### src/rtl/gate_cnt_pkg.sv
// Shared types and default widths for the gate event counter and its result FIFO.
package gate_cnt_pkg;

  localparam int CNT_W_DEF  = 16;
  localparam int DEPTH_DEF  = 4;
  localparam int DROP_W_DEF = 8;

  typedef enum logic [1:0] {
    IDLE,
    ARMED,
    COUNT,
    HOLD
  } gc_state_e;

  typedef struct packed {
    logic                 ovf;
    logic [CNT_W_DEF-1:0] count;
  } gc_result_t;

endpackage

### src/rtl/gate_event_counter_if.sv
// Valid/ready result stream from the gate event counter to the readout logic.
interface gate_event_counter_if
  import gate_cnt_pkg::*;
#(
  parameter int CNT_W = CNT_W_DEF
);
  logic [CNT_W-1:0] res_data;
  logic             res_ovf;
  logic             res_valid;
  logic             res_ready;

  modport master (
    output res_data,
    output res_ovf,
    output res_valid,
    input  res_ready
  );

  modport slave (
    input  res_data,
    input  res_ovf,
    input  res_valid,
    output res_ready
  );
endinterface

### src/rtl/result_fifo.sv
// Synchronous result FIFO with a registered head; a push alongside a pop is
// always accepted, even when full.
module result_fifo
  import gate_cnt_pkg::*;
#(
  parameter type T     = gc_result_t,
  parameter int  DEPTH = DEPTH_DEF
) (
  input  logic clk,
  input  logic rst,
  input  logic push,
  input  T     push_data,
  input  logic pop,
  output T     head,
  output logic valid,
  output logic full
);
  localparam int AW = $clog2(DEPTH);
  localparam logic [AW:0] FULL_LVL = (AW+1)'(DEPTH);

  T              mem [DEPTH];
  T              head_reg, head_next;
  logic [AW-1:0] wr_ptr_reg, rd_ptr_reg, rd_ptr_next;
  logic [AW:0]   level_reg, level_kept, level_next;
  logic          pop_acc, push_acc;

  assign pop_acc     = pop & (level_reg != '0);
  assign full        = (level_reg == FULL_LVL);
  assign push_acc    = push & (~full | pop_acc);
  assign rd_ptr_next = rd_ptr_reg + AW'(pop_acc);
  assign level_kept  = level_reg - (AW+1)'(pop_acc);
  assign level_next  = level_kept + (AW+1)'(push_acc);

  // Head shows the oldest surviving entry; an empty FIFO forwards the write.
  always_comb begin
    head_next = head_reg;
    if (level_kept != '0) begin
      head_next = mem[rd_ptr_next];
    end else if (push_acc) begin
      head_next = push_data;
    end
  end

  always_ff @(posedge clk) begin
    if (push_acc) begin
      mem[wr_ptr_reg] <= push_data;
    end
  end

  always_ff @(posedge clk) begin
    if (!rst) begin
      wr_ptr_reg <= '0;
      rd_ptr_reg <= '0;
      level_reg  <= '0;
      head_reg   <= '0;
    end else begin
      wr_ptr_reg <= wr_ptr_reg + AW'(push_acc);
      rd_ptr_reg <= rd_ptr_next;
      level_reg  <= level_next;
      head_reg   <= head_next;
    end
  end

  assign head  = head_reg;
  assign valid = (level_reg != '0);

endmodule

### src/rtl/gate_event_counter.sv
// Counts rising event edges per gate window and queues one {ovf, count} result
// per completed window for a valid/ready consumer.
module gate_event_counter
  import gate_cnt_pkg::*;
#(
  parameter int CNT_W  = CNT_W_DEF,
  parameter int DEPTH  = DEPTH_DEF,
  parameter int DROP_W = DROP_W_DEF
) (
  input  logic                 clk,
  input  logic                 rst,
  input  logic                 ena,
  input  logic                 sync,
  input  logic                 gate,
  input  logic                 done,
  input  logic                 evt_in,
  gate_event_counter_if.master res,
  output logic                 busy,
  output logic [DROP_W-1:0]    drop_cnt
);
  typedef struct packed {
    logic             ovf;
    logic [CNT_W-1:0] count;
  } res_t;

  localparam logic [CNT_W-1:0]  CNT_MAX  = '1;
  localparam logic [DROP_W-1:0] DROP_MAX = '1;

  gc_state_e         state_reg, state_next;
  logic [CNT_W-1:0]  cnt_reg, cnt_next, cnt_inc;
  logic              ovf_reg, ovf_next, ovf_inc;
  logic              evt_prev_reg, busy_reg, evt_edge;
  logic [DROP_W-1:0] drop_reg;
  logic              push, pop, fifo_valid, fifo_full;
  res_t              push_data, head;

  assign evt_edge = evt_in & ~evt_prev_reg;

  // Saturating increment; edges past the maximum only set the sticky flag.
  always_comb begin
    cnt_inc = cnt_reg;
    ovf_inc = ovf_reg;
    if (evt_edge) begin
      if (cnt_reg == CNT_MAX) begin
        ovf_inc = 1'b1;
      end else begin
        cnt_inc = cnt_reg + 1'b1;
      end
    end
  end

  // done outranks sync, which outranks gate, in every state.
  always_comb begin
    state_next = state_reg;
    cnt_next   = cnt_reg;
    ovf_next   = ovf_reg;
    push       = 1'b0;
    push_data  = '{ovf: ovf_reg, count: cnt_reg};
    if (ena) begin
      case (state_reg)
        IDLE: begin
          if (sync) begin
            state_next = ARMED;
            cnt_next   = '0;
            ovf_next   = 1'b0;
          end
        end
        ARMED: begin
          if (done) begin
            push       = 1'b1;
            push_data  = '{ovf: 1'b0, count: '0};
            state_next = IDLE;
          end else if (sync) begin
            cnt_next = '0;
            ovf_next = 1'b0;
          end else if (gate) begin
            state_next = COUNT;
          end
        end
        COUNT: begin
          if (done) begin
            push       = 1'b1;
            push_data  = '{ovf: ovf_inc, count: cnt_inc};
            state_next = IDLE;
          end else if (sync) begin
            cnt_next   = '0;
            ovf_next   = 1'b0;
            state_next = ARMED;
          end else begin
            cnt_next = cnt_inc;
            ovf_next = ovf_inc;
            if (!gate) begin
              state_next = HOLD;
            end
          end
        end
        HOLD: begin
          if (done) begin
            push       = 1'b1;
            state_next = IDLE;
          end
        end
        default: state_next = IDLE;
      endcase
    end
  end

  always_ff @(posedge clk) begin
    if (!rst) begin
      state_reg    <= IDLE;
      cnt_reg      <= '0;
      ovf_reg      <= 1'b0;
      evt_prev_reg <= 1'b0;
      busy_reg     <= 1'b0;
      drop_reg     <= '0;
    end else begin
      state_reg    <= state_next;
      cnt_reg      <= cnt_next;
      ovf_reg      <= ovf_next;
      evt_prev_reg <= evt_in;
      busy_reg     <= (state_next != IDLE);
      if (push & fifo_full & ~pop & (drop_reg != DROP_MAX)) begin
        drop_reg <= drop_reg + 1'b1;
      end
    end
  end

  result_fifo #(
    .T     (res_t),
    .DEPTH (DEPTH)
  ) u_fifo (
    .clk       (clk),
    .rst       (rst),
    .push      (push),
    .push_data (push_data),
    .pop       (pop),
    .head      (head),
    .valid     (fifo_valid),
    .full      (fifo_full)
  );

  assign pop           = fifo_valid & res.res_ready;
  assign res.res_valid = fifo_valid;
  assign res.res_data  = head.count;
  assign res.res_ovf   = head.ovf;
  assign busy          = busy_reg;
  assign drop_cnt      = drop_reg;

endmodule

### src/flat_wrapper.sv
// flat-port wrapper written by rule: the top's interface ports become plain ports
module gate_event_counter_flat import gate_cnt_pkg::*;
#(
  parameter int CNT_W  = CNT_W_DEF,
  parameter int DEPTH  = DEPTH_DEF,
  parameter int DROP_W = DROP_W_DEF
)
  (clk, rst, ena, sync, gate, done, evt_in, busy, drop_cnt, res_res_data, res_res_ovf, res_res_valid, res_res_ready);
  gate_event_counter_if #(.CNT_W(CNT_W)) res_i ();
  input  logic clk;
  input  logic rst;
  input  logic ena;
  input  logic sync;
  input  logic gate;
  input  logic done;
  input  logic evt_in;
  output logic busy;
  output logic [DROP_W-1:0] drop_cnt;
  output wire logic [$bits(res_i.res_data)-1:0] res_res_data;
  output wire logic [$bits(res_i.res_ovf)-1:0] res_res_ovf;
  output wire logic [$bits(res_i.res_valid)-1:0] res_res_valid;
  input wire logic [$bits(res_i.res_ready)-1:0] res_res_ready;
  assign res_res_data = res_i.res_data;
  assign res_res_ovf = res_i.res_ovf;
  assign res_res_valid = res_i.res_valid;
  assign res_i.res_ready = res_res_ready;
  gate_event_counter #(.CNT_W(CNT_W), .DEPTH(DEPTH), .DROP_W(DROP_W)) u_core (.clk(clk), .rst(rst), .ena(ena), .sync(sync), .gate(gate), .done(done), .evt_in(evt_in), .res(res_i), .busy(busy), .drop_cnt(drop_cnt));
endmodule
### config.mk
export PLATFORM = ihp-sg13g2
export DESIGN_NAME = gate_event_counter_flat
export DESIGN_NICKNAME = d
export VERILOG_FILES = /design/src/rtl/gate_cnt_pkg.sv /design/src/rtl/gate_event_counter_if.sv /design/src/rtl/result_fifo.sv /design/src/rtl/gate_event_counter.sv /design/src/flat_wrapper.sv
export SDC_FILE = /design/constraint.sdc
export NUM_CORES = 1
export LEC_CHECK = 0
export ABC_AREA = 0
export BUFFER_PORTS_ARGS = -buffer_cell sg13g2_buf_4
export CORE_MARGIN = 25
export CORE_UTILIZATION = 57
export DETAILED_ROUTE_END_ITERATION = 10
export PLACE_DENSITY = 0.77
export SLEW_MARGIN = 20
export SYNTH_ARGS = -nofsm -noshare
export SYNTH_HDL_FRONTEND = slang
export SYNTH_SLANG_ARGS = --single-unit
export TNS_END_PERCENT = 5
### constraint.sdc
create_clock -name clk -period 1.75 [get_ports clk]
set_clock_uncertainty 0.05 [all_clocks]
set_input_delay 0.0875 -clock clk [delete_from_list [all_inputs] [get_ports clk]]
set_output_delay 0.0875 -clock clk [all_outputs]
set_load 0.1 [all_outputs]
==> results.txt, run 1 <==
worst r2r dst: u_core.u_fifo.mem[3][8]
pwr dens: 514.9 nW/um^2
post-route ant nets: 0
GR Overflow Total: 0
crit end category: register
first-pass iteration count of the detailed router: 5
Final nets: 977
post-route cell area: 15210 sq um
failing checks: max-fanout violations
vias: 6065
Final Non-Filler Cells: 974
Synth Cell Area: 12310 sq um
DRT iter0 DRCs: 534
simple-gate portion of the synthesized area: 20.33%
die area: 38780 sq um
H-Tree Depth: 5
Hold Violations, Final: 0
fraction of layout cells with a size suffix above 1: 10.78%
Crit path max-delay family: simple AND/OR/NAND/NOR gates
gp weighted congestion: 0.5314
Reg2Reg Depth: 6
power share of the clock group: 48.8%
VDD IR max: 11.96 mV
fill count: 929
Final min period: 1713 ps
largest net degree at the start of global routing: 17
setup repair bufs after CTS: 0
clock buffer count from CTS: 49
synth top area cells: dfrbpq_1 (48%), o21ai_1 (8.6%), nand2_1 (5.5%), mux2_1 (4.1%), nor2_1 (2.7%)
Psw: 1265 uW
Tapcell Cnt: 0
max-fanout violation count: 1
CP Data Arrival Time: 1920 ps
Netlist cell types: 36
status: complete, but fails checks
Main synth FF type: dfrbpq_1
setup TNS: 0 ps
vias in the first global route: 6006
compound-gate portion of the synthesized area: 15.59%
number of buffers and inverters on the critical path: 1
R2R Setup Slk: 40 ps
Setup-failing EPs final: 0
final core utilization: 72.34%
Starting Density: 58.52%
via/cell ratio: 6.227
crit-path cells: nand3_1, or4_1, a21o_1, a221oi_1, buf_1, o21ai_1
worst r2r src: u_core.cnt_reg[1]
post-synthesis mux area share: 6.945%
Yosys top cell area share: 48.17%
XOR/XNOR Fraction of Synth Area: 1.416%
Root Buffer: buf_8
die width: 196.9 microns
worst stage delay on the critical path: 310 ps
Max Cap Viol: 0
RSZ-0062 raised after global routing: false
#FFs+latches synth: 121
Crit. path cell count: 6
max-slew violation count: 0
maximum fanout along the worst path: 7
Area after DPL: 13530 sq um
CP startpoint kind: register
Comb power frac: 2.9%
Internal: 6568 uW
CTS clk-pin slew, worst paths: 30 ps
Port-buffer cells: 34
Flop pwr share: 48.3%
cell with the most instances after synthesis: dfrbpq_1
DP Cell Count: 910
WS Path Type: reg -> reg
clk sinks: 121
Antenna Cells: 0
Clk Latency, worst-skew pair: 380 ps
Lkg Pwr: 0.4701 uW
Tightest Pin Transition: 535.9 ps
Final period util: 97.90%
required time worst endpoint: 1950 ps
# rows: 38
number of I/O pins: 35
CP Capture Point: u_core.u_fifo.mem[3][8]
GRT Util Overall: 9.019%
Syn. warnings: 1
HPWL after DPL: 18900 microns
Area growth syn-to-layout: 23.62%
Die Ht: 196.9 microns
Crit-path slowest cell: nand3_1
core footprint: 21030 sq um
HP Class: in -> reg
# DRC: 0
max_slew headroom: 78.63%
pre-CTS setup slack: 96.25 ps
cells after synthesis: 751
fmax: 583.7 MHz
max reg flops: 68
worst setup margin: 36.68 ps
sequential area share after synthesis: 48.17%
first-pass GRT wire length: 40940 microns
main combinational cell family by area after synthesis: simple AND/OR/NAND/NOR gates
Sw Ratio: 16.15%
Max Buffers Root-to-Sink: 3
antenna violations before repair: 0
largest area contributor in the netlist: dfrbpq_1
WL per Instance: 26.32 microns
Setup crit start: u_core.cnt_reg[1]
syn avg cell area: 16.39 sq um
Commonest cells post-synth: dfrbpq_1 (121), o21ai_1 (116), nand2_1 (93)
final WL: 25630 microns
TritonCTS clock tree: done
## per-layer routing
layer | track usage [%] | vias up | wire length, microns
Metal3 | 13.79 | 254 | 11060
Metal1 | - | 3025 | -
Metal4 | 0.3182 | 4 | 1485
Metal2 | 23.00 | 2782 | 13070
Metal5 | 0 | - | 17
## stage by stage
stage	total power (uW)	hold slack, ps
CTS	7836	37.07
global route	8035	67.43
floorplan	3960	124.0
detailed placement	4017	213.0
global placement	4013	211.6
finish	7833	47.21
## layout by cell type, fill, tap and decap left out, drive strengths merged
cell type	Yosys	layout
or4	4	4
nand4	8	8
dlygate4sd3	0	8
or2	5	5
or3	7	7
dfrbpq	121	121
and4	6	6
nor2	46	46
nand3b	6	6
a21oi	34	34
a21o	12	12
nor2b	9	9
a221oi	13	13
xnor2	10	10
nand3	21	21
nor3	22	22
inv	25	32
a22oi	20	20
mux4	7	7
xor2	2	2
tiehi	1	121
nand2	94	94
nand2b	27	27
nor4	5	5
mux2	32	32
buf	78	166
and3	7	7
and2	13	13
o21ai	116	116
## worst register-to-register path, delay by kind of cell, from the launching register on
kind,cells,stage delay (ps)
simple gates,2,620
compound gates,3,500
flops,1,240
buf+inv,1,190
## kinds of logic (layout without fill, tap and decap cells)
logic type / after synthesis / in the layout
simple gates: 280 / 280
compound gates: 195 / 195
flops: 121 / 121
buf+inv: 103 / 206
mux: 39 / 39
xor+xnor: 12 / 12
other cells: 1 / 121
## cell type report
| type | count | area (sq um) | share of cell area (%) |
|---|---|---|---|
| sequential | 121 | 5928 | 38.97 |
| multi-input combinational | 526 | 5461 | 35.90 |
| clock buffer | 49 | 1504 | 9.888 |
| timing repair buffer | 125 | 1266 | 8.325 |
| tie | 121 | 878.2 | 5.773 |
| inverter | 25 | 136.1 | 0.8946 |
| clock inverter | 7 | 38.10 | 0.2505 |
## timing repair
item / in CTS / in global routing
resized for setup: 0 / 2
hold buffers: 8 / 0
endpoints found under the hold margin: 9 / 0
endpoints found under the setup margin: 0 / 4
## worst min-delay path by stage
stage            from             endpoint  depth (start not counted)
6_report         gate          u_core.busy                          5
5_1_grt          gate          u_core.busy                          5
4_1_cts          gate          u_core.busy                          5
3_5_place_dp   evt_in  u_core.evt_prev_reg                          2
3_3_place_gp   evt_in  u_core.evt_prev_reg                          2
2_1_floorplan  evt_in  u_core.evt_prev_reg                          1
## power groups by stage
| stage | Combinational (uW) | Clock [uW] | Sequential [uW] |
|---|---|---|---|
| floorplan | 134 | 0 | 3830 |
| global placement | 204 | 0 | 3810 |
| detailed placement | 207 | 0 | 3810 |
| CTS | 218 | 3840 | 3780 |
| global route | 247 | 4010 | 3780 |
| finish | 226 | 3830 | 3780 |
(Power assumes the default switching activity.)
==> inputs of run 2 (changes only) <==
--- a/config.mk
+++ b/config.mk
@@ -14,5 +14,6 @@
 export SLEW_MARGIN = 20
 export SYNTH_ARGS = -nofsm -noshare
 export SYNTH_HDL_FRONTEND = slang
+export SYNTH_HIERARCHICAL = 1
 export SYNTH_SLANG_ARGS = --single-unit
 export TNS_END_PERCENT = 5
==> results.txt, run 2 <==
# DRC: 0 (unchanged)
final core utilization: 74.92% (+2.6 points)
Clk Latency, worst-skew pair: 370 ps (about the same)
cells after synthesis: 717 (-4.5%)
WL per Instance: 25.96 microns (-1.4%)
Syn. warnings: 5 (+4)
Psw: 1314 uW (+3.9%)
TritonCTS clock tree: done
HPWL after DPL: 19570 microns (+3.5%)
CTS clk-pin slew, worst paths: 30 ps (about the same)
fraction of layout cells with a size suffix above 1: 15.14% (+4.4 points)
HP Class: in -> reg
pre-CTS setup slack: -104.5 ps (-200.7 ps)
WS Path Type: reg -> reg
Commonest cells post-synth: dfrbpq_1 (121), a21oi_1 (94), mux2_1 (68)
Tightest Pin Transition: 429.1 ps (-106.8 ps)
via/cell ratio: 6.118 (-1.7%)
largest area contributor in the netlist: dfrbpq_1
Final period util: 95.96% (-1.9 points)
Die Ht: 200.1 microns (+1.6%)
final WL: 26580 microns (+3.7%)
Main synth FF type: dfrbpq_1
failing checks: max-fanout violations
post-route ant nets: 0 (unchanged)
Starting Density: 58.34% (-0.18 points)
most common cell after layout, fill and taps aside: tiehi
Area growth syn-to-layout: 28.42%
# rows: 39 (+2.6%)
Lkg Pwr: 0.4787 uW (+1.8%)
Port-buffer cells: 34 (unchanged)
Netlist cell types: 33 (-8.3%)
CP startpoint kind: register
max-slew violation count: 0 (unchanged)
DRT iter0 DRCs: 471 (-12%)
Tapcell Cnt: 0 (unchanged)
Root Buffer: buf_8
worst r2r dst: u_core/u_fifo/head[4]
die area: 40030 sq um (+3.2%)
VDD IR max: 10.11 mV (-16%)
critical hold path startpoint: ena
pwr dens: 480.9 nW/um^2 (-6.6%)
gp weighted congestion: 0.5275 (-0.73%)
crit end category: register
Antenna Cells: 0 (unchanged)
worst r2r src: u_core/evt_prev_reg
Comb power frac: 4.0% (+1.1 points)
Hold Violations, Final: 0 (unchanged)
sequential area share after synthesis: 46.17% (-2.0 points)
Internal: 6614 uW (+0.70%)
Final min period: 1679 ps (-34.03 ps)
vias in the first global route: 6417 (+6.8%)
die width: 200.1 microns (+1.6%)
setup TNS: 0 ps (unchanged)
most frequent cells in the layout: tiehi (121), dfrbpq_1 (119), buf_1 (114)
Hold Crit Depth: 5 (unchanged)
Reg2Reg Depth: 9 (+3)
RSZ-0062 raised after global routing: true
Synth Cell Area: 12840 sq um (+4.3%)
Max Cap Viol: 0 (unchanged)
#FFs+latches synth: 121 (unchanged)
GR Overflow Total: 0 (unchanged)
Yosys top cell area share: 46.17% (-2.0 points)
max-fanout violation count: 1 (unchanged)
number of I/O pins: 35 (unchanged)
hold path endpoint: u_core/busy
Sw Ratio: 16.58% (+0.43 points)
GRT Util Overall: 9.119% (+0.10 points)
syn avg cell area: 17.91 sq um (+9.3%)
first-pass iteration count of the detailed router: 4 (-1)
max reg flops: 68 (unchanged)
fmax: 595.5 MHz (+2.0%)
vias: 6265 (+3.3%)
max_slew headroom: 82.89% (+4.3 points)
synth top area cells: dfrbpq_1 (46%), mux2_1 (9.6%), a21oi_1 (6.6%), nand3b_1 (5.8%), a21o_1 (5.3%)
core footprint: 22010 sq um (+4.7%)
first-pass GRT wire length: 42170 microns (+3.0%)
clock buffer count from CTS: 49 (unchanged)
largest net degree at the start of global routing: 17 (unchanged)
antenna violations before repair: 0 (unchanged)
CP Data Arrival Time: 1870 ps (-50 ps)
H-Tree Depth: 5 (unchanged)
Max Buffers Root-to-Sink: 3 (unchanged)
Final nets: 1027 (+5.1%)
Flop pwr share: 48.0% (-0.3 points)
required time worst endpoint: 1940 ps (about the same)
cell with the most instances after synthesis: dfrbpq_1
power share of the clock group: 47.9% (-0.9 points)
Setup-failing EPs final: 0 (unchanged)
worst setup margin: 70.71 ps (+34.03 ps)
maximum fanout along the worst path: 8 (+1)
R2R Setup Slk: 70 ps (+30 ps)
clk sinks: 121 (unchanged)
status: complete, but fails checks
## run 2: what timing repair did
| action | 4_1_cts | 5_1_grt |
|---|---|---|
| pin swaps | 1 | 11 |
| setup buffers | 0 | 18 |
| hold buffers | 9 | 0 |
| resized for setup | 2 | 17 |
| endpoints found under the setup margin | 5 | 46 |
| hold endpoints to repair | 6 | 0 |
## run 2: final cells by class
type                       instances  area, sq um
multi-input combinational        518         6013
fill                             906         5519
tie                              121        878.2
timing repair buffer             191         2029
inverter                          17        94.35
sequential                       121         5931
clock inverter                     7        38.10
clock buffer                      49         1504
## run 2: layer usage
metal | routed length, microns | share of wire, % | global-route usage (%)
Metal3 | 11240 | 42 | 13.99
Metal4 | 1326 | 5.0 | 0.3248
Metal5 | 37 | 0.14 | 0
Metal2 | 13980 | 53 | 23.21
## run 2: cells by family (layout without fill, tap and decap cells)
group / count (synthesis) / after routing / synth area share, %
AOI/OAI and AO/OA: 219 / 219 / 17.06
buffers and inverters: 76 / 264 / 7.504
xor gates and xnor gates: 7 / 7 / 0.7914
muxes: 68 / 68 / 9.610
DFF: 121 / 121 / 46.17
other: 2 / 121 / 0.1131
and+or+nand+nor: 224 / 224 / 18.75
## run 2: worst max-delay path by stage
stage                                    end                       start  slack, ps
floorplan           u_core/u_fifo/mem[1][14]  u_core/u_fifo/level_reg[0]         20
global placement       u_core/u_fifo/head[5]           u_core/cnt_reg[6]         30
detailed placement     u_core/u_fifo/head[0]  u_core/u_fifo/level_reg[0]       -100
CTS                    u_core/u_fifo/head[5]           u_core/cnt_reg[6]          1
global route           u_core/u_fifo/head[2]           u_core/cnt_reg[8]        -50
finish                 u_core/u_fifo/head[4]         u_core/evt_prev_reg         70
## run 2: critical path: stages (launching register included)
cell and delay, ps:
dfrbpq_1 170, nand3b_1 210, or2_1 200, nor4_2 180, buf_4 170, a21oi_1 60
o21ai_1 170, nand3b_1 120, a21oi_1 90, nor4_2 140
## run 2: power by group through the flow
stage	Combinational, uW	Clock, uW	Sequential [uW]
2_1_floorplan	136	0	3920
3_3_place_gp	292	0	3840
3_5_place_dp	299	0	3840
4_1_cts	312	3830	3810
5_1_grt	345	3980	3810
6_report	321	3800	3810
## run 2: metrics by stage
step | std cells | instance area (sq um) | total power (uW) | hold WS [ps]
detailed placement | 941 | 14570 | 4137 | 201.4
finish | 1024 | 16490 | 7929 | 87.68
global placement | 939 | 14550 | 4129 | 198.2
CTS | 1006 | 16260 | 7953 | 78.68
global route | 1024 | 16490 | 8136 | 104.9
floorplan | 836 | 13700 | 4051 | 124.0
==> inputs of run 3 (changes only) <==
--- a/config.mk
+++ b/config.mk
@@ -8,9 +8,9 @@
 export ABC_AREA = 0
 export BUFFER_PORTS_ARGS = -buffer_cell sg13g2_buf_4
 export CORE_MARGIN = 25
-export CORE_UTILIZATION = 57
+export CORE_UTILIZATION = 60
 export DETAILED_ROUTE_END_ITERATION = 10
-export PLACE_DENSITY = 0.77
+export PLACE_DENSITY = 0.81
 export SLEW_MARGIN = 20
 export SYNTH_ARGS = -nofsm -noshare
 export SYNTH_HDL_FRONTEND = slang
==> results.txt, run 3 (same netlist as run 2, synthesis figures left out) <==
status: complete, but fails checks
failing checks: max-fanout violations
crit end category: register
R2R Setup Slk: 30 ps (-40 ps)
WL per Instance: 26.44 microns (+1.9%)
CTS clk-pin slew, worst paths: 20 ps (about the same)
Hold Violations, Final: 0 (unchanged)
Hold Crit Depth: 5 (unchanged)
vias in the first global route: 6337 (-1.2%)
Metal4 wire length: 1911 microns (+44%)
gp weighted congestion: 0.4980 (-5.6%)
DP Cell Count: 933 (-0.85%)
Max Cap Viol: 0 (unchanged)
RSZ-0062 raised after global routing: true
Min Hold Slack: 35.02 ps (-52.66 ps)
Metal2 WL: 13450 microns (-3.8%)
DRT iter0 DRCs: 523 (+11%)
HP Class: in -> reg
H-Tree Depth: 5 (unchanged)
max reg flops: 68 (unchanged)
HPWL after DPL: 19130 microns (-2.2%)
max_slew headroom: 82.54% (-0.35 points)
Clk Latency, worst-skew pair: 380 ps (about the same)
final WL: 26600 microns (about the same)
Max Buffers Root-to-Sink: 3 (unchanged)
required time worst endpoint: 1930 ps (about the same)
GRT Util Overall: 9.325% (+0.21 points)
critical hold path startpoint: gate
Tapcell Cnt: 0 (unchanged)
Setup-failing EPs final: 0 (unchanged)
# rows: 38 (-2.6%)
number of I/O pins: 35 (unchanged)
Lkg Pwr: 0.4219 uW (-12%)
max-fanout violation count: 1 (unchanged)
Final min period: 1718 ps (+38.85 ps)
largest net degree at the start of global routing: 17 (unchanged)
worst r2r dst: u_core/u_fifo/head[0]
first-pass iteration count of the detailed router: 5 (+1)
first-pass GRT wire length: 42210 microns (+0.10%)
post-route ant nets: 0 (unchanged)
Metal3 routed WL: 11130 microns (-1.0%)
WS Path Type: reg -> reg
die area: 38530 sq um (-3.8%)
Final nets: 1009 (-1.8%)
VDD IR max: 10.64 mV (+5.2%)
Final Non-Filler Cells: 1006 (-1.8%)
Final period util: 98.18% (+2.2 points)
final core utilization: 77.86% (+2.9 points)
GR Overflow Total: 0 (unchanged)
clock buffer count from CTS: 49 (unchanged)
Starting Density: 61.46% (+3.1 points)
# DRC: 0 (unchanged)
Tightest Pin Transition: 437.9 ps (+8.802 ps)
TritonCTS clock tree: done
CP startpoint kind: register
Reg2Reg Depth: 9 (unchanged)
vias: 6429 (+2.6%)
most common cell after layout, fill and taps aside: tiehi
Antenna Cells: 0 (unchanged)
post-route cell area: 16270 sq um (-1.3%)
worst r2r src: u_core/cnt_reg[8]
Die Ht: 196.3 microns (-1.9%)
die width: 196.3 microns (-1.9%)
core footprint: 20890 sq um (-5.1%)
via/cell ratio: 6.391 (+4.5%)
fmax: 582.0 MHz (-2.3%)
most frequent cells in the layout: tiehi (121), dfrbpq_1 (119), a21oi_1 (93)
max-slew violation count: 0 (unchanged)
pwr dens: 486.3 nW/um^2 (+1.1%)
Area after DPL: 14440 sq um (-0.86%)
Root Buffer: buf_8
fraction of layout cells with a size suffix above 1: 15.61% (+0.47 points)
Area growth syn-to-layout: 26.70%
antenna violations before repair: 0 (unchanged)
CP Data Arrival Time: 1900 ps (+30 ps)
hold path endpoint: u_core/state_reg[1]
clk sinks: 121 (unchanged)
maximum fanout along the worst path: 6 (-2)
Port-buffer cells: 34 (unchanged)
run 3: worst max-delay path by stage:
stage,from,to,cells past startpoint
5_1_grt,u_core/u_fifo/level_reg[1],u_core/u_fifo/head[10],11
2_1_floorplan,u_core/u_fifo/level_reg[0],u_core/u_fifo/mem[1][14],13
6_report,u_core/cnt_reg[8],u_core/u_fifo/head[0],9
3_3_place_gp,u_core/cnt_reg[11],u_core/u_fifo/head[0],9
3_5_place_dp,u_core/cnt_reg[11],u_core/u_fifo/head[13],9
4_1_cts,u_core/cnt_reg[8],u_core/u_fifo/head[13],8
run 3: final cells by class:
class / instances / area (sq um)
clock buffers: 49 / 1504
clock inverters: 7 / 38.10
fillers: 829 / 4625
inverters: 17 / 94.35
multi-input cells: 518 / 6000
flip-flops and latches: 121 / 5931
tie cells: 121 / 878.2
repair buffers: 173 / 1820
run 3: metrics by stage:
stage	power, uW	setup slack (ps)	setup TNS [ps]
6_report	7910	31.86	0
5_1_grt	8122	-36.62	-162.2
4_1_cts	7925	3.284	0
3_5_place_dp	4133	-68.99	-99.30
3_3_place_gp	4128	45.93	0
2_1_floorplan	4051	18.09	0
run 3: worst max-delay path, stage by stage (launching register included):
cell and delay [ps]:
dfrbpq_1 240, nand4_1 250, buf_1 140, nor4_2 210, a21oi_1 110, o21ai_1 90, nor2b_1 180, nand3b_1 120
a21oi_1 70, nor4_1 130
run 3: metal layers:
layer / vias up / GRT usage (%) / part of all wire, %
Metal4: 14 / 0.2970 / 7.2
Metal2: 2919 / 24.16 / 51
Metal3: 356 / 14.00 / 42
Metal1: 3140 / - / -
Metal5: - / 0 / 0.42
run 3: where the power goes:
group          switching [uW]  internal [uW]
combinational             215            103
clock                    1070           2720
sequential               15.6           3790
run 3: timing repair:
action                                  4_1_cts  5_1_grt
gates resized for setup                       1       17
hold endpoints to repair                      8        0
hold buffers                                  8        0
setup buffers                                 2        7
pin swaps                                     3        8
endpoints found under the setup margin        2       36
